<file path="src/rtl/mem_access_stage_if.sv">
// ============================================================================
// Module : mem_access_stage_if
// Brief  : Data-memory request/acknowledge bus between the MEM stage and memory.
// Rev    : 1.0  initial release
// ============================================================================
`default_nettype none

interface mem_access_stage_if #(
    parameter int ADDR_W = 32,
    parameter int DATA_W = 32
);
    logic              dm_req;
    logic              dm_we;
    logic [ADDR_W-1:0] dm_addr;
    logic [3:0]        dm_sel;
    logic [DATA_W-1:0] dm_wdata;
    logic [DATA_W-1:0] dm_rdata;
    logic              dm_ack;

    modport master (
        output dm_req, dm_we, dm_addr, dm_sel, dm_wdata,
        input  dm_rdata, dm_ack
    );

    modport slave (
        input  dm_req, dm_we, dm_addr, dm_sel, dm_wdata,
        output dm_rdata, dm_ack
    );
endinterface

`default_nettype wire

</file>
<file path="src/rtl/mem_access_stage.sv">
// ============================================================================
// Module : mem_access_stage
// Brief  : MEM pipeline stage: big-endian byte/half/word loads and stores over
//          a req/ack bus, upstream stall, registered write-back outputs.
//          Optional macro MEM_UNALIGNED_EXC_EN adds the adel_exc output.
// Rev    : 1.0  initial release
// ============================================================================
`default_nettype none

module mem_access_stage #(
    parameter int ADDR_W = 32,
    parameter int DATA_W = 32
) (
    input  wire logic              clk,
    input  wire logic              rst,
    input  wire logic [4:0]        mem_wd,
    input  wire logic              mem_wreg,
    input  wire logic [DATA_W-1:0] mem_wdata,
    input  wire logic [3:0]        mem_op,
    input  wire logic [ADDR_W-1:0] mem_addr,
    input  wire logic [DATA_W-1:0] mem_sdata,
    mem_access_stage_if.master     dm,
    output logic                   stallreq,
`ifdef MEM_UNALIGNED_EXC_EN
    output logic                   adel_exc,
`endif
    output logic [4:0]             wb_wd,
    output logic                   wb_wreg,
    output logic [DATA_W-1:0]      wb_wdata
);

    localparam logic [3:0] c_OP_LB  = 4'd1;
    localparam logic [3:0] c_OP_LBU = 4'd2;
    localparam logic [3:0] c_OP_LH  = 4'd3;
    localparam logic [3:0] c_OP_LHU = 4'd4;
    localparam logic [3:0] c_OP_LW  = 4'd5;
    localparam logic [3:0] c_OP_SB  = 4'd6;
    localparam logic [3:0] c_OP_SH  = 4'd7;
    localparam logic [3:0] c_OP_SW  = 4'd8;

    typedef enum logic [0:0] {
        IDLE = 1'b0,
        BUSY = 1'b1
    } state_t;

    state_t r_state;
    state_t w_state_d;

    logic              r_dm_req;
    logic              r_dm_we;
    logic [ADDR_W-1:0] r_dm_addr;
    logic [3:0]        r_dm_sel;
    logic [DATA_W-1:0] r_dm_wdata;
    logic [3:0]        r_op;
    logic [1:0]        r_off;
    logic [4:0]        r_wd;
    logic              r_wreg;

    logic              w_is_mem;
    logic              w_is_store;
    logic              w_misaligned;
    logic              w_issue;
    logic [3:0]        w_sel;
    logic [DATA_W-1:0] w_wdata;
    logic [7:0]        w_byte;
    logic [15:0]       w_half;
    logic [DATA_W-1:0] w_load_data;

    assign dm.dm_req   = r_dm_req;
    assign dm.dm_we    = r_dm_we;
    assign dm.dm_addr  = r_dm_addr;
    assign dm.dm_sel   = r_dm_sel;
    assign dm.dm_wdata = r_dm_wdata;

    assign w_is_mem   = (mem_op >= c_OP_LB) && (mem_op <= c_OP_SW);
    assign w_is_store = (mem_op >= c_OP_SB) && (mem_op <= c_OP_SW);

`ifdef MEM_UNALIGNED_EXC_EN
    assign w_misaligned =
        (((mem_op == c_OP_LH) || (mem_op == c_OP_LHU) || (mem_op == c_OP_SH)) && mem_addr[0]) ||
        (((mem_op == c_OP_LW) || (mem_op == c_OP_SW)) && (mem_addr[1:0] != 2'b00));
`else
    assign w_misaligned = 1'b0;
`endif

    assign w_issue = (r_state == IDLE) && w_is_mem && !w_misaligned;

    // Big-endian lanes: offset 0 is the most significant byte.
    always_comb begin
        w_sel   = 4'b1111;
        w_wdata = mem_sdata;
        case (mem_op)
            c_OP_LB, c_OP_LBU, c_OP_SB: begin
                w_sel   = 4'b1000 >> mem_addr[1:0];
                w_wdata = {4{mem_sdata[7:0]}};
            end
            c_OP_LH, c_OP_LHU, c_OP_SH: begin
                w_sel   = mem_addr[1] ? 4'b0011 : 4'b1100;
                w_wdata = {2{mem_sdata[15:0]}};
            end
            default: ;
        endcase
    end

    always_comb begin
        w_byte = 8'h00;
        case (r_off)
            2'd0:    w_byte = dm.dm_rdata[31:24];
            2'd1:    w_byte = dm.dm_rdata[23:16];
            2'd2:    w_byte = dm.dm_rdata[15:8];
            default: w_byte = dm.dm_rdata[7:0];
        endcase
        w_half = r_off[1] ? dm.dm_rdata[15:0] : dm.dm_rdata[31:16];

        w_load_data = dm.dm_rdata;
        case (r_op)
            c_OP_LB:  w_load_data = {{(DATA_W-8){w_byte[7]}}, w_byte};
            c_OP_LBU: w_load_data = {{(DATA_W-8){1'b0}}, w_byte};
            c_OP_LH:  w_load_data = {{(DATA_W-16){w_half[15]}}, w_half};
            c_OP_LHU: w_load_data = {{(DATA_W-16){1'b0}}, w_half};
            default:  w_load_data = dm.dm_rdata;
        endcase
    end

    always_comb begin
        w_state_d = r_state;
        stallreq  = 1'b0;
        case (r_state)
            IDLE: begin
                if (w_issue) begin
                    w_state_d = BUSY;
                    stallreq  = 1'b1;
                end
            end
            BUSY: begin
                // The ack cycle releases the stall so upstream advances in step.
                if (dm.dm_ack) begin
                    w_state_d = IDLE;
                end else begin
                    stallreq  = 1'b1;
                end
            end
            default: w_state_d = IDLE;
        endcase
    end

    always_ff @(posedge clk) begin
        if (rst) begin
            r_state <= IDLE;
        end else begin
            r_state <= w_state_d;
        end
    end

    always_ff @(posedge clk) begin
        if (rst) begin
            r_dm_req   <= 1'b0;
            r_dm_we    <= 1'b0;
            r_dm_addr  <= '0;
            r_dm_sel   <= 4'b0000;
            r_dm_wdata <= '0;
            r_op       <= 4'd0;
            r_off      <= 2'd0;
            r_wd       <= 5'd0;
            r_wreg     <= 1'b0;
            wb_wd      <= 5'd0;
            wb_wreg    <= 1'b0;
            wb_wdata   <= '0;
`ifdef MEM_UNALIGNED_EXC_EN
            adel_exc   <= 1'b0;
`endif
        end else begin
`ifdef MEM_UNALIGNED_EXC_EN
            adel_exc <= (r_state == IDLE) && w_misaligned;
`endif
            case (r_state)
                IDLE: begin
                    if (w_issue) begin
                        r_dm_req   <= 1'b1;
                        r_dm_we    <= w_is_store;
                        r_dm_addr  <= {mem_addr[ADDR_W-1:2], 2'b00};
                        r_dm_sel   <= w_sel;
                        r_dm_wdata <= w_wdata;
                        r_op       <= mem_op;
                        r_off      <= mem_addr[1:0];
                        r_wd       <= mem_wd;
                        r_wreg     <= mem_wreg;
                        wb_wreg    <= 1'b0;
                    end else begin
                        wb_wd    <= mem_wd;
                        wb_wreg  <= mem_wreg && !w_is_mem;
                        wb_wdata <= mem_wdata;
                    end
                end
                BUSY: begin
                    wb_wreg <= 1'b0;
                    if (dm.dm_ack) begin
                        r_dm_req <= 1'b0;
                        if (!r_dm_we) begin
                            wb_wd    <= r_wd;
                            wb_wreg  <= r_wreg;
                            wb_wdata <= w_load_data;
                        end
                    end
                end
                default: ;
            endcase
        end
    end

endmodule

`default_nettype wire

</file>
<file path="src/flat_wrapper.sv">
// flat-port wrapper written by rule: the top's interface ports become plain ports
module mem_access_stage_flat 
#(
    parameter int ADDR_W = 32,
    parameter int DATA_W = 32
)
  (clk, rst, mem_wd, mem_wreg, mem_wdata, mem_op, mem_addr, mem_sdata, stallreq, wb_wd, wb_wreg, wb_wdata, dm_dm_req, dm_dm_we, dm_dm_addr, dm_dm_sel, dm_dm_wdata, dm_dm_rdata, dm_dm_ack);
  mem_access_stage_if #(.ADDR_W(ADDR_W), .DATA_W(DATA_W)) dm_i ();
  input  wire logic clk;
  input  wire logic rst;
  input  wire logic [4:0] mem_wd;
  input  wire logic mem_wreg;
  input  wire logic [DATA_W-1:0] mem_wdata;
  input  wire logic [3:0] mem_op;
  input  wire logic [ADDR_W-1:0] mem_addr;
  input  wire logic [DATA_W-1:0] mem_sdata;
  output logic stallreq;
  output logic [4:0] wb_wd;
  output logic wb_wreg;
  output logic [DATA_W-1:0] wb_wdata;
  output wire logic [$bits(dm_i.dm_req)-1:0] dm_dm_req;
  output wire logic [$bits(dm_i.dm_we)-1:0] dm_dm_we;
  output wire logic [$bits(dm_i.dm_addr)-1:0] dm_dm_addr;
  output wire logic [$bits(dm_i.dm_sel)-1:0] dm_dm_sel;
  output wire logic [$bits(dm_i.dm_wdata)-1:0] dm_dm_wdata;
  input wire logic [$bits(dm_i.dm_rdata)-1:0] dm_dm_rdata;
  input wire logic [$bits(dm_i.dm_ack)-1:0] dm_dm_ack;
  assign dm_dm_req = dm_i.dm_req;
  assign dm_dm_we = dm_i.dm_we;
  assign dm_dm_addr = dm_i.dm_addr;
  assign dm_dm_sel = dm_i.dm_sel;
  assign dm_dm_wdata = dm_i.dm_wdata;
  assign dm_i.dm_rdata = dm_dm_rdata;
  assign dm_i.dm_ack = dm_dm_ack;
  mem_access_stage #(.ADDR_W(ADDR_W), .DATA_W(DATA_W)) u_core (.clk(clk), .rst(rst), .mem_wd(mem_wd), .mem_wreg(mem_wreg), .mem_wdata(mem_wdata), .mem_op(mem_op), .mem_addr(mem_addr), .mem_sdata(mem_sdata), .dm(dm_i), .stallreq(stallreq), .wb_wd(wb_wd), .wb_wreg(wb_wreg), .wb_wdata(wb_wdata));
endmodule
</file>
<file path="config.mk">
export PLATFORM = asap7
export DESIGN_NAME = mem_access_stage_flat
export DESIGN_NICKNAME = d
export VERILOG_FILES = /design/src/rtl/mem_access_stage_if.sv /design/src/rtl/mem_access_stage.sv /design/src/flat_wrapper.sv
export SDC_FILE = /design/constraint.sdc
export NUM_CORES = 1
export LEC_CHECK = 0
export ABC_AREA = 1
export BUFFER_PORTS_ARGS = -buffer_cell BUFx2_ASAP7_75t_R
export CORE_AREA = 1 1 14.6 18.1
export CORNER = TC
export CTS_CLUSTER_SIZE = 16
export DETAILED_ROUTE_END_ITERATION = 12
export DIE_AREA = 0 0 15.6 19.1
export PLACE_DENSITY = 0.76
export SKIP_LAST_GASP = 1
export SLEW_MARGIN = 20
export SYNTH_ARGS = -nofsm -noshare
export SYNTH_HDL_FRONTEND = slang
export SYNTH_SLANG_ARGS = --single-unit
export TNS_END_PERCENT = 30
</file>
<file path="constraint.sdc">
# times in ps, capacitances in fF
create_clock -name clk -period 290 [get_ports clk]
set_clock_uncertainty 15 [all_clocks]
set_input_delay 58 -clock clk [delete_from_list [all_inputs] [get_ports clk]]
set_output_delay 58 -clock clk [all_outputs]
set_load 1 [all_outputs]
</file>
## After elaboration in Yosys (flattened, before gate mapping)

Index checks and enable logic that the tools add are counted.

- Memories kept: 0
- Register bits after elaboration: 119
- Bits in latches: 0
- Output and inout port bits: 109
- Memory bits (read-only): 0
- Logic and storage cells: 69
- Bits in writable memories: 0
- Input bits: 141

- Equality and inequality tests: 16
- Divide/modulo/power cells: 0
- Magnitude comparators: 3
- Multiplexer cells: 24
- Add/subtract/negate cells: 0
- Reductions and logical operators: 11
- $mul: 0
- Bitwise gates (word level): 1
- Shifts and indexed selects: 1

Operator list:

| cell | count |
|---|---|
| 32-bit case mux with 2 select lines | 2 |
| 32-bit case mux with 4 select lines | 1 |
| 32-bit two-way mux | 3 |
| 8-bit case mux with 3 select lines | 1 |
| 4-bit by 2-bit equality test with 1-bit output (second input constant) | 4 |
| 4-bit by 3-bit equality test with 1-bit output (second input constant) | 4 |
| 16-bit two-way mux | 1 |
| 5-bit two-way mux | 3 |
| 5-bit case mux with 2 select lines | 1 |
| 4-bit by 1-bit equality test with 1-bit output (second input constant) | 2 |
| 2-bit != test (second input constant) | 4 |
| 4-bit case mux with 2 select lines | 1 |
| 1-bit two-way mux | 7 |
| 1-bit case mux with 2 select lines | 3 |
| 3-bit OR reduction | 2 |
| 4-bit by 1-bit >= comparator with 1-bit output (second input constant) | 1 |
| 4-bit by 3-bit >= comparator with 1-bit output (second input constant) | 1 |
| 4-bit less-or-equal comparator (second input constant) | 1 |
| 1-bit logical AND | 4 |
| 4-bit two-way mux | 1 |
| 2-bit AND reduction | 2 |
| 4-bit by 2-bit >> shifter with 4-bit output (first input constant) | 1 |
| 3-bit AND reduction | 1 |
| 2-bit by 1-bit equality test with 1-bit output (second input constant) | 1 |
| 4 further kinds | 4 |

## Depth between registers and ports, before layout

Gate-level depths: netlist of the first run.

- Depth in word-level cells: 6
- Gate-level depth with buffers: 9
- Gate-level depth less buffers: 8

## Worst setup path after synthesis of the first run

No wires, ideal clock.

- Path kind: input port to output port
- Start point: input mem_op[1]
- End point: output stallreq
- Cell stages on the path: 6
- Path buffers: 2
- Data required time: 217.0 ps
- Data arrival time: 222.7 ps
- Path slack: -5.7 ps
- Path through: NOR2x1 NAND3x1 NAND3x1 BUFx3 BUFx3 AND2x2

- Cells in the longest elaborated chain, start to end: 5
- Elaborated cells on any way between the ends: 6
- Classes of those cells: order compare (2); mux (2); reduce/logical (2)

RTL lines:

| element | RTL line | RTL |
|---|---|---|
| start, declared | flat_wrapper.sv:14 | `input wire logic [3:0] mem_op;` |
| 4-bit by 1-bit >= comparator with 1-bit output / 4-bit less-or-equal comparator (equally long branches) | mem_access_stage.sv:75 | `assign w_is_mem = (mem_op >= c_OP_LB) && (mem_op <= c_OP_SW);` |
| 1-bit logical AND (*) | mem_access_stage.sv:75 |  |
| 1-bit logical AND (*) | mem_access_stage.sv:86 | `assign w_issue = (r_state == IDLE) && w_is_mem && !w_misaligned;` |
| 1-bit two-way mux (*) | mem_access_stage.sv:130 | `if (w_issue) begin` |
| 1-bit case mux with 2 select lines (*) | mem_access_stage.sv:128 | `case (r_state)` |
| end, declared | flat_wrapper.sv:17 | `output logic stallreq;` |

Every way passes the cells marked *; elsewhere a longest branch is shown, timed or not.

## Worst setup path after layout of the first run

- Start point: register u_core.r_state
- End point: output stallreq

- Cells in the longest elaborated chain, start to end: 4

RTL lines:

| element | RTL line | RTL |
|---|---|---|
| start, declared | mem_access_stage.sv:46 | `state_t r_state;` |
| start signal, assigned | mem_access_stage.sv:151 | `r_state <= w_state_d;` |
| 1-bit inverter (no source line) | -- |  |
| 1-bit logical AND | mem_access_stage.sv:86 |  |
| 1-bit two-way mux | mem_access_stage.sv:130 |  |
| 1-bit case mux with 2 select lines (*) | mem_access_stage.sv:128 |  |

Marked as above.

==> results of run 1 <==
what timing repair did:
item                       CTS  global route
setup endpoints to repair    1            10
hold buffers               156             9
setup buffers                3             0
pin swaps                    3             1
resized for setup            1             1
hold endpoints to repair   102             9
worst max-delay path by stage:
stage	from	endpoint	slack [ps]	cells after the start
6_report	u_core.r_state	stallreq	-6	3
5_1_grt	u_core.r_state	stallreq	-16	3
4_1_cts	u_core.r_state	stallreq	-11	4
3_5_place_dp	mem_op[1]	u_core.dm.dm_wdata[16]	-12	9
3_3_place_gp	mem_op[1]	u_core.dm.dm_wdata[16]	-5	9
2_1_floorplan	mem_op[1]	stallreq	2	6
registers in the layout, indices dropped and copies added, names as in the netlist:
| name | flops |
|---|---|
| u_core.wb_wdata | 32 |
| u_core.dm.dm_sel | 4 |
| u_core.r_off | 2 |
| u_core.dm.dm_wdata | 32 |
| u_core.r_state | 1 |
| u_core.dm.dm_addr | 30 |
| u_core.dm.dm_we | 1 |
| u_core.r_wreg | 1 |
| u_core.wb_wreg | 1 |
| u_core.wb_wd | 5 |
| u_core.r_wd | 5 |
| u_core.dm.dm_req | 1 |
| u_core.r_op | 4 |
logic make-up after synthesis:
kind of cell,Yosys count
buffers and inverters,231
flip-flops,119
other,1
XOR/XNOR,2
AO/OA/AOI/OAI,363
AND/OR/NAND/NOR,183
tightest hold or removal path, cell delays in order:
cell and delay, ps:
BUFx2 17, INVx1 9, OAI21x1 10, OAI21x1 13, AOI21x1 8
cell usage after synthesis (all sizes together):
| master | instances | area, um^2 |
|---|---|---|
| NAND2 | 70 | 6.299 |
| AND3 | 23 | 2.012 |
| AND2 | 26 | 2.274 |
| OA21 | 89 | 9.083 |
| BUF | 67 | 5.584 |
| TIELO | 1 | 0.04374 |
| AOI211 | 5 | 0.8748 |
| OAI22 | 7 | 1.021 |
| NOR2 | 40 | 3.499 |
| AO21 | 29 | 2.537 |
| XOR2 | 2 | 0.3208 |
| DFFHQN | 119 | 34.70 |
| AOI21 | 87 | 10.15 |
| INV | 164 | 7.261 |
| NOR3 | 1 | 0.1604 |
| NAND3 | 5 | 0.8019 |
| OAI21 | 136 | 15.86 |
| AOI22 | 10 | 1.458 |
| OR2 | 17 | 1.487 |
| OR3 | 1 | 0.08748 |
routing by layer:
metal / global-route usage (%) / share of wire [%] / vias to the layer above
M1: - / - / 3723
M2: 22.46 / 34 / 4693
M3: 23.49 / 50 / 587
M4: 4.929 / 12 / 130
M5: 3.729 / 4.3 / 0
M6: 0 / 0 / 0
M7: 0 / 0 / -
where the power goes:
| group | internal [mW] | switching [mW] | total [mW] |
|---|---|---|---|
| Sequential | 0.556 | 0.0185 | 0.575 |
| Clock | 0.372 | 0.207 | 0.579 |
| Combinational | 0.250 | 0.297 | 0.547 |
final cells by class:
cell class / instances / area, um^2 / area share, %
Inverter: 164 / 7.305 / 5.022
Tie cell: 2 / 0.08748 / 0.06014
Sequential cell: 119 / 34.70 / 23.86
Clock buffer: 27 / 5.220 / 3.589
Tap cell: 126 / 3.674 / 2.526
Clock inverter: 3 / 0.2770 / 0.1905
Multi-Input combinational cell: 548 / 57.98 / 39.87
Timing Repair Buffer: 465 / 36.20 / 24.89
==> impl_results.md, run 1 <==
- Overall fraction of global-route tracks in use: 11.20%
- Worst hold path type: in2reg
- Share of cells above drive strength 1: between 40% and 50%
- Worst EP arrival: ~220 ps
- Largest net degree at the start of global routing: 53
- Critical path peak fanout: 3
- WL M4: between 300 and 400 um
- Largest family of logic cells by synthesized area: compound AO/OA/AOI/OAI gates
- Final std cells w/o fill: 1454
- Final TNS setup: -5.911 ps
- Hold Crit Endpoint: u_core.wb_wdata[19]
- WS Path Type: reg2out
- Hold Vio Cnt, Final: 0
- Routed WL per cell: 1.867 um
- Root Buffer: BUFx4
- Row Count: 63
- Clock insertion delay at the later pin of the skew report: 84 ps
- Gate count of the mapped netlist: between 800 and 900
- IO Port Bufs: 247
- Commonest cells after routing, fill and taps aside: BUFx2, INVx1, OAI21x1
- Overall die height: about 19 um
- Worst-path clk slew: 15 ps
- Sequential share of the synthesized area: ~33%
- Hold path startpoint: dm_dm_rdata[19]
- Worst hold slack: between 4 and 5 ps
- Slowest stage cell, crit path: DFFHQNx1
- DRT iter0 DRCs: between 100 and 150
- R2r worst-path depth: 7
- DP Wirelength: roughly 2.0 mm
- M2 Routed Length: approximately 920 um
- Simple-Gate Fraction of Synth Area: approximately 16%
- Synthesized area per cell: ~0.12 um^2
- Routability cong.: 0.5875
- Crit path largest cell delay: approximately 70 ps
- DRT Pass-1 Iters: 3
- Leakage: 126.2 nW
- Die area: between 200 and 300 um^2
- Status: finished, violations left
- CTS tree: built
- Chip width: 15.60 um
- Pwr Density: 11690 nW/um^2
- Hold Path Depth: 5
- M3 wire len: about 1.4 mm
- Antenna Cells: 0
- Slew @ Worst Pin: 118.2 ps
- Vias in the first global route: about 9.0k
- Synth unique cells: 27
- Worst flop-to-flop path startpoint: u_core.r_state
- #FFs+latches synth: 119
- RSZ-0062 raised after global routing: yes
- Final nets: approximately 1.5k
- Max-slew violations: 0
- Fillers: 1159
- DP Worst Slack: -12.26 ps
- Max-slew headroom: 63.05%
- Starting Density: ~46%
- I/O pin count: 250
- Worst-case clock buffer depth: 2
- Peak supply drop: 5.853 mV
- Worst path cell trace: NAND3x1, AND2x2, BUFx3
- Post-synthesis adder-cell area fraction: 0%
- Post-route ant nets: 0
- Synthesized area: around 110 um^2
- Dpl cells: 1256
- Final setup fails: 1
- Core Area: roughly 230 um^2
- Startpoint Class: flop
- Max_cap viols: 0
- Final worst slack: -5.911 ps
- Tcrit/Tclk final: 102.0%
- Design area: between 100 and 150 um^2
- R2R Setup Slk: around 5.8 ps
- Failing checks: negative setup slack
- First-pass GRT wire length: 4.297 mm
- Total global routing overflow: 0
- Synthesis Warnings: 1
- DR vias/cell: 6.281
- CP endpoint kind: output pin
- Tot Pwr: 1.701 mW
- Util after Layout: a little over three fifths
- Drt total wl: approximately 2.7 mm
- Reg2reg end: u_core.dm.dm_wdata[1]
- Tmin final: just under 300 ps
- XOR/XNOR share of the synthesized area: less than 1%
- Total number of vias: roughly 9.1k
- Worst Path Buf+Inv: 1
- H-tree depth: 4
- Commonest non-fill, non-tap cell in the layout: BUFx2
- P&R area growth vs syn: 37.85%
- Post-DP Area: around 130 um^2
- Compound-Gate Fraction of Synth Area: around two fifths
- Max Clk Rate: 3379 MHz
- # DRC: 0
- CP delay by family, top: flip-flops
- Required time of the critical path: about 220 ps
- Clk sinks: between 100 and 150
- Total CTS buffers: 17
Note: power is estimated with default switching activity, not from simulation.
==> run 2, diff against run 1 <==
SKIP_LAST_GASP = not set   (was 1)
==> run 2 against run 1 <==
  * The run still ends with negative setup slack unresolved
  * Critical path depth unchanged
  * Sequential power about the same
  * Combinational power about the same
  * Largest cell class unchanged
  * Largest power group unchanged
  * Highest routed layer unchanged
==> impl_results.md, run 2 (synthesis results as in run 1) <==
- Hold path startpoint: dm_dm_rdata[19]
- Vias in the first global route: 8989
- Worst flop-to-flop path startpoint: u_core.r_state
- Worst-path clk slew: around 14 ps
- Worst EP arrival: ~220 ps
- Die area: approximately 300 um^2
- Clock share of power: between 30% and 40%
- Chip width: around 16 um
- Critical path startpoint: u_core.r_state
- Tcrit/Tclk final: 101.7%
- Final worst slack: -4.796 ps
- Routed WL per cell: about 1.9 um
- DR vias/cell: roughly 6.3
- Row Count: 63
- Critical path peak fanout: 3
- Sw power: around 520 uW
- Final TNS setup: -4.796 ps
- R2r worst-path depth: 6
- Overall fraction of global-route tracks in use: 11.20%
- Worst-case clock buffer depth: 2
- Overall die height: between 15 and 20 um
- DP Wirelength: 2.006 mm
- Slew @ Worst Pin: around 120 ps
- Internal: 1.178 mW
- Sw Ratio: between 30% and 40%
- Total number of vias: ~9.1k
- R2R Setup Slk: around 8.6 ps
- # DRC: 0
- Reg area: between 30 and 40 um^2
- Largest net degree at the start of global routing: between 50 and 60
- Multi-input logic area: just under 60 um^2
- Clock insertion delay at the later pin of the skew report: about 84 ps
- First-pass GRT wire length: around 4.3 mm
- RSZ-0062 raised after global routing: yes
- Hold Path Depth: 5
- Max-slew headroom: between 60 and 70%
- Hold Crit Endpoint: u_core.wb_wdata[19]
- Worst hold slack: slightly above 4 ps
- Tmin final: between 200 and 300 ps
- Comb pwr share: around a third
- Startpoint Class: flop
- Reg2reg end: u_core.dm.dm_addr[8]
- CP endpoint kind: output pin
- Share of cells above drive strength 1: between 40% and 50%
- DRT Pass-1 Iters: 3
- Starting Density: 45.77%
- Final nets: roughly 1.5k
- Util after Layout: 63.11%
- Max-slew violations: 0
- Antenna Cells: 0
- Peak supply drop: 5.851 mV
- GR Layer Usage M2: between 20% and 30%
- IO Port Bufs: between 200 and 250
- Required time of the critical path: between 200 and 250 ps
- I/O pin count: 250
- M4 usage: under 10%
- Routability cong.: between 0.5 and 0.6
- DP Worst Slack: -12.26 ps
- Core Area: between 200 and 250 um^2
- Root Buffer: BUFx4
- Pwr Density: 11690 nW/um^2
- Drt total wl: 2.718 mm
- P&R area growth vs syn: 37.90%
- Commonest cells after routing, fill and taps aside: BUFx2, INVx1, OAI21x1
- Post-route ant nets: 0
- Worst hold path type: in2reg
- Max_cap viols: 0
- Clk sinks: between 100 and 150
- Final setup fails: 1
- Gr busiest metal: M3
- Grt M3 use: between 20% and 30%
- Status: finished, violations left
- Leakage: about 130 nW
- Max Clk Rate: approximately 3400 MHz
- Commonest non-fill, non-tap cell in the layout: BUFx2
- Share of power burned in registers: between 30 and 40%
- Total CTS buffers: 17
- Total global routing overflow: 0
- WS Path Type: reg2out
- CTS tree: built
- Hold Vio Cnt, Final: 0
- Failing checks: negative setup slack
- DRT iter0 DRCs: between 100 and 150
- H-tree depth: 4
- Fillers: 1159
[run 2: cell count changes in the layout (fill, tap and decap cells not counted)]
cell,previous run,this run
NOR2x2,1,2
NOR2x1,39,38
[run 2: repair_timing]
item | 4_1_cts | 5_1_grt
hold buffers | 156 | 9
endpoints found under the hold margin | 102 | 9
setup buffers | 3 | 0
pin swaps | 3 | 1
cloned | 0 | 0
gates resized for setup | 1 | 2
endpoints found under the setup margin | 1 | 10
[run 2: power by group through the flow]
stage	sequential [mW]	combinational, mW	clock [mW]
floorplan	0.585	0.376	0
global placement	0.588	0.504	0
detailed placement	0.589	0.507	0
CTS	0.575	0.546	0.586
global route	0.576	0.575	0.601
finish	0.575	0.547	0.579
[run 2: area by class of cell]
cell class / count / share of cell area, %
inverters: 164 / 5.020
well taps: 126 / 2.525
tie cells: 2 / 0.06012
clock buffers: 27 / 3.587
flip-flops and latches: 119 / 23.85
clock inverters: 3 / 0.1904
repair buffers: 465 / 24.88
multi-input cells: 548 / 39.89
[run 2: stage by stage]
stage,power (mW),cells,instance area [um^2]
6_report,1.701,1454,145.5
2_1_floorplan,0.9616,900,105.6
3_3_place_gp,1.092,1256,127.6
3_5_place_dp,1.096,1256,127.6
5_1_grt,1.752,1454,145.5
4_1_cts,1.706,1445,144.7
[run 2: critical path: stages, from the launching register on]
cell      delay [ps]
DFFHQNx1          70
NAND3x1           26
AND2x2            23
BUFx3             18
[run 2: how the worst max path moves through the flow]
stage,end,slack (ps),depth (start not counted)
finish,stallreq,-5,3
global route,stallreq,-16,3
CTS,stallreq,-11,4
detailed placement,u_core.dm.dm_wdata[16],-12,9
global placement,u_core.dm.dm_wdata[16],-5,9
floorplan,stallreq,2,6
[run 2: layer usage]
metal | wire [um] | vias to the layer above
M1 | - | 3723
M7 | 0 | -
M4 | 321 | 130
M3 | 1357 | 583
M6 | 0 | 0
M2 | 921 | 4687
M5 | 117 | 0
==> run 3, diff against run 2 <==
--- a/config.mk
+++ b/config.mk
@@ -7,5 +7,5 @@
 export LEC_CHECK = 0
-export ABC_AREA = 1
 export BUFFER_PORTS_ARGS = -buffer_cell BUFx2_ASAP7_75t_R
-export CORE_AREA = 1 1 14.6 18.1
+export CAP_MARGIN = 10
+export CORE_AREA = 1 1 13.9 17.3
 export CORNER = TC
@@ -13,4 +13,4 @@
 export DETAILED_ROUTE_END_ITERATION = 12
-export DIE_AREA = 0 0 15.6 19.1
-export PLACE_DENSITY = 0.76
+export DIE_AREA = 0 0 14.9 18.3
+export PLACE_DENSITY = 0.77
 export SLEW_MARGIN = 20
==> constraint.sdc (replaced) <==
# times in ps, capacitances in fF
create_clock -name clk -period 290 [get_ports clk]
set_clock_uncertainty 15 [all_clocks]
set_input_delay 72.5 -clock clk [delete_from_list [all_inputs] [get_ports clk]]
set_output_delay 72.5 -clock clk [all_outputs]
set_load 1 [all_outputs]
==> run 3 against run 2 <==
  * The flow still finishes with violations (negative setup slack)
  * Global-route usage shrank 0.26 points
  * Cell count shrank 20%
  * Clock power grew 10%
  * Non-clock buffer count shrank 148
  * Hold slack gained 1.4 ps
  * First-iteration DRC count grew 95%
  * Wire length shrank 7.9%
  * Worst setup slack lost 17 ps
  * Fmax shrank 5.4%
  * Critical endpoint unchanged
==> impl_results.md, run 3 <==
- Worst-case clock buffer depth: 2
- Synthesis Warnings: 1
- DR vias/cell: just over 7
- Startpoint Class: flop
- Overall die height: roughly 18 um
- Worst hold slack: 5.533 ps
- Overall fraction of global-route tracks in use: between 10% and 20%
- Drt total wl: between 2 and 3 mm
- Final std cells w/o fill: roughly 1.2k
- R2r worst-path depth: 9
- Synth unique cells: 35
- Comb pwr share: between 20% and 30%
- WS Path Type: reg2out
- Gr busiest metal: M2
- Pwr Density: between 10000 and 15000 nW/um^2
- Share of power burned in registers: about a third
- CP endpoint kind: output pin
- Max Clk Rate: 3210 MHz
- Clk sinks: about 120
- P&R area growth vs syn: 32.60%
- Synth area leader: DFFHQNx1
- Commonest non-fill, non-tap cell in the layout: BUFx2
- First-pass GRT wire length: 3.864 mm
- I/O pin count: 250
- Starting Density: between 40% and 50%
- Failing checks: negative setup slack
- Tmin final: between 300 and 400 ps
- Synthesized area per cell: 0.1234 um^2
- #FFs+latches synth: 119
- Util after Layout: 60.67%
- Dpl cells: about 1.1k
- Max_cap viols: 0
- Chip width: 14.90 um
- Sw power: 463.3 uW
- H-tree depth: 4
- Sw Ratio: a little over a quarter
- RSZ-0062 raised after global routing: yes
- Hold Path Depth: 3
- Final worst slack: -21.54 ps
- Hold Crit Endpoint: u_core.dm.dm_wdata[31]
- Vias in the first global route: slightly below 8k
- Gate count of the mapped netlist: 772
- Hold Vio Cnt, Final: 0
- Post-DP Area: ~120 um^2
- Total CTS buffers: 17
- Worst-path clk slew: between 10 and 15 ps
- Routability cong.: 0.5567
- Root Buffer: BUFx4
- Peak supply drop: ~5.3 mV
- Tot Pwr: between 1.5 and 2 mW
- Largest net degree at the start of global routing: approximately 90
- Final setup fails: 1
- DP Worst Slack: -33.73 ps
- Async set-reset flop share out of synthesis: 0%
- Ys flop type: DFFHQNx1
- R2R Setup Slk: between 2 and 2.5 ps
- Internal: roughly 1.3 mW
- Worst flop-to-flop path startpoint: u_core.r_state
- Commonest cells after routing, fill and taps aside: BUFx2, INVx1, DFFHQNx1
- DP Wirelength: approximately 1.8 mm
- Core Area: between 200 and 250 um^2
- GR Layer Usage M2: between 20% and 30%
- CTS tree: built
- Routed WL per cell: 2.142 um
- Grt M3 use: 21.79%
- Critical path peak fanout: 3
- IO Port Bufs: 247
- Area share of the largest cell type after synthesis: ~36%
- Dominant cells by area after synthesis: DFFHQNx1, OA211x2, OA21x2, INVx1, BUFx2
- Max-slew headroom: between 60% and 70%
- Clock insertion delay at the later pin of the skew report: 82 ps
- Final TNS setup: -21.54 ps
- Antenna Cells: 0
- Status: finished, violations left
- Total global routing overflow: 0
- Most common cell in the netlist: INVx1
- Slew @ Worst Pin: between 100 and 150 ps
- Row Count: 60
- Required time of the critical path: around 200 ps
- Design area: approximately 130 um^2
- Max-slew violations: 0
- M4 usage: approximately 4.3%
- Worst hold path type: in2reg
- Total number of vias: between 8k and 9k
- Share of cells above drive strength 1: between 50% and 60%
- Leakage: around 110 nW
- Hold path startpoint: mem_sdata[31]
- Synthesized area: 95.27 um^2
- Sequential share of the synthesized area: between 30% and 40%
- Reg2reg end: u_core.wb_wdata[6]
- DRT iter0 DRCs: around 250
- Synth cell count leaders: INVx1, DFFHQNx1, OA211x2, BUFx2, OA21x2
- Die area: ~270 um^2
- Clock share of power: 37.0%
- Post-route ant nets: 0
- Tcrit/Tclk final: 107.4%
- DRT Pass-1 Iters: 4
- # DRC: 0
- Worst EP arrival: about 220 ps
- Final nets: 1178
[run 3: what timing repair did]
item	4_1_cts	5_1_grt
endpoints found under the setup margin	12	38
setup buffers	6	5
hold buffers	1	0
pin swaps	0	23
gates resized for setup	13	10
endpoints found under the hold margin	1	0
cloned	4	1
[run 3: final cells by class]
cell class | instances | area, um^2
timing repair buffer | 317 | 26.32
clock inverter | 4 | 0.4374
tap | 120 | 3.499
inverter | 121 | 5.351
tie | 2 | 0.08748
multi-input combinational | 459 | 50.16
fill | 1142 | 81.88
sequential | 119 | 34.72
clock buffer | 27 | 5.759
[run 3: cells by family after synthesis]
| group | Yosys count | synth area share [%] |
|---|---|---|
| other cells | 1 | 0.04591 |
| buf+inv | 195 | 11.55 |
| flops | 119 | 36.42 |
| compound gates | 263 | 33.23 |
| simple gates | 191 | 18.23 |
| xor+xnor | 3 | 0.5204 |
[run 3: layer usage]
metal	vias to the layer above	wire length, um
M1	3267	-
M2	4253	846
M3	617	1211
M4	154	292
M5	0	153
M6	0	0
M7	-	0
[run 3: critical path, stage by stage, from the launching register on]
cell	delay, ps
DFFHQNx2	67
BUFx16f	28
NAND2x2	11
OAI21x1	14
BUFx3	20
[run 3: worst max-delay path by stage]
stage                   startpoint             endpoint  slack [ps]  cells past startpoint
floorplan                mem_op[1]             stallreq         -31                      6
global placement         mem_op[2]  u_core.wb_wdata[28]         -31                      6
detailed placement       mem_op[2]  u_core.wb_wdata[29]         -34                      6
CTS                 u_core.r_state             stallreq         -26                      4
global route        u_core.r_state             stallreq         -32                      4
finish              u_core.r_state             stallreq         -22                      4
[run 3: power groups by stage]
stage / logic [mW] / clock network (mW) / registers, mW
after floorplan: 0.336 / 0 / 0.602
after global placement: 0.472 / 0 / 0.602
after CTS: 0.489 / 0.641 / 0.589
final: 0.496 / 0.637 / 0.589
after global routing: 0.519 / 0.656 / 0.591
after detailed placement: 0.474 / 0 / 0.603
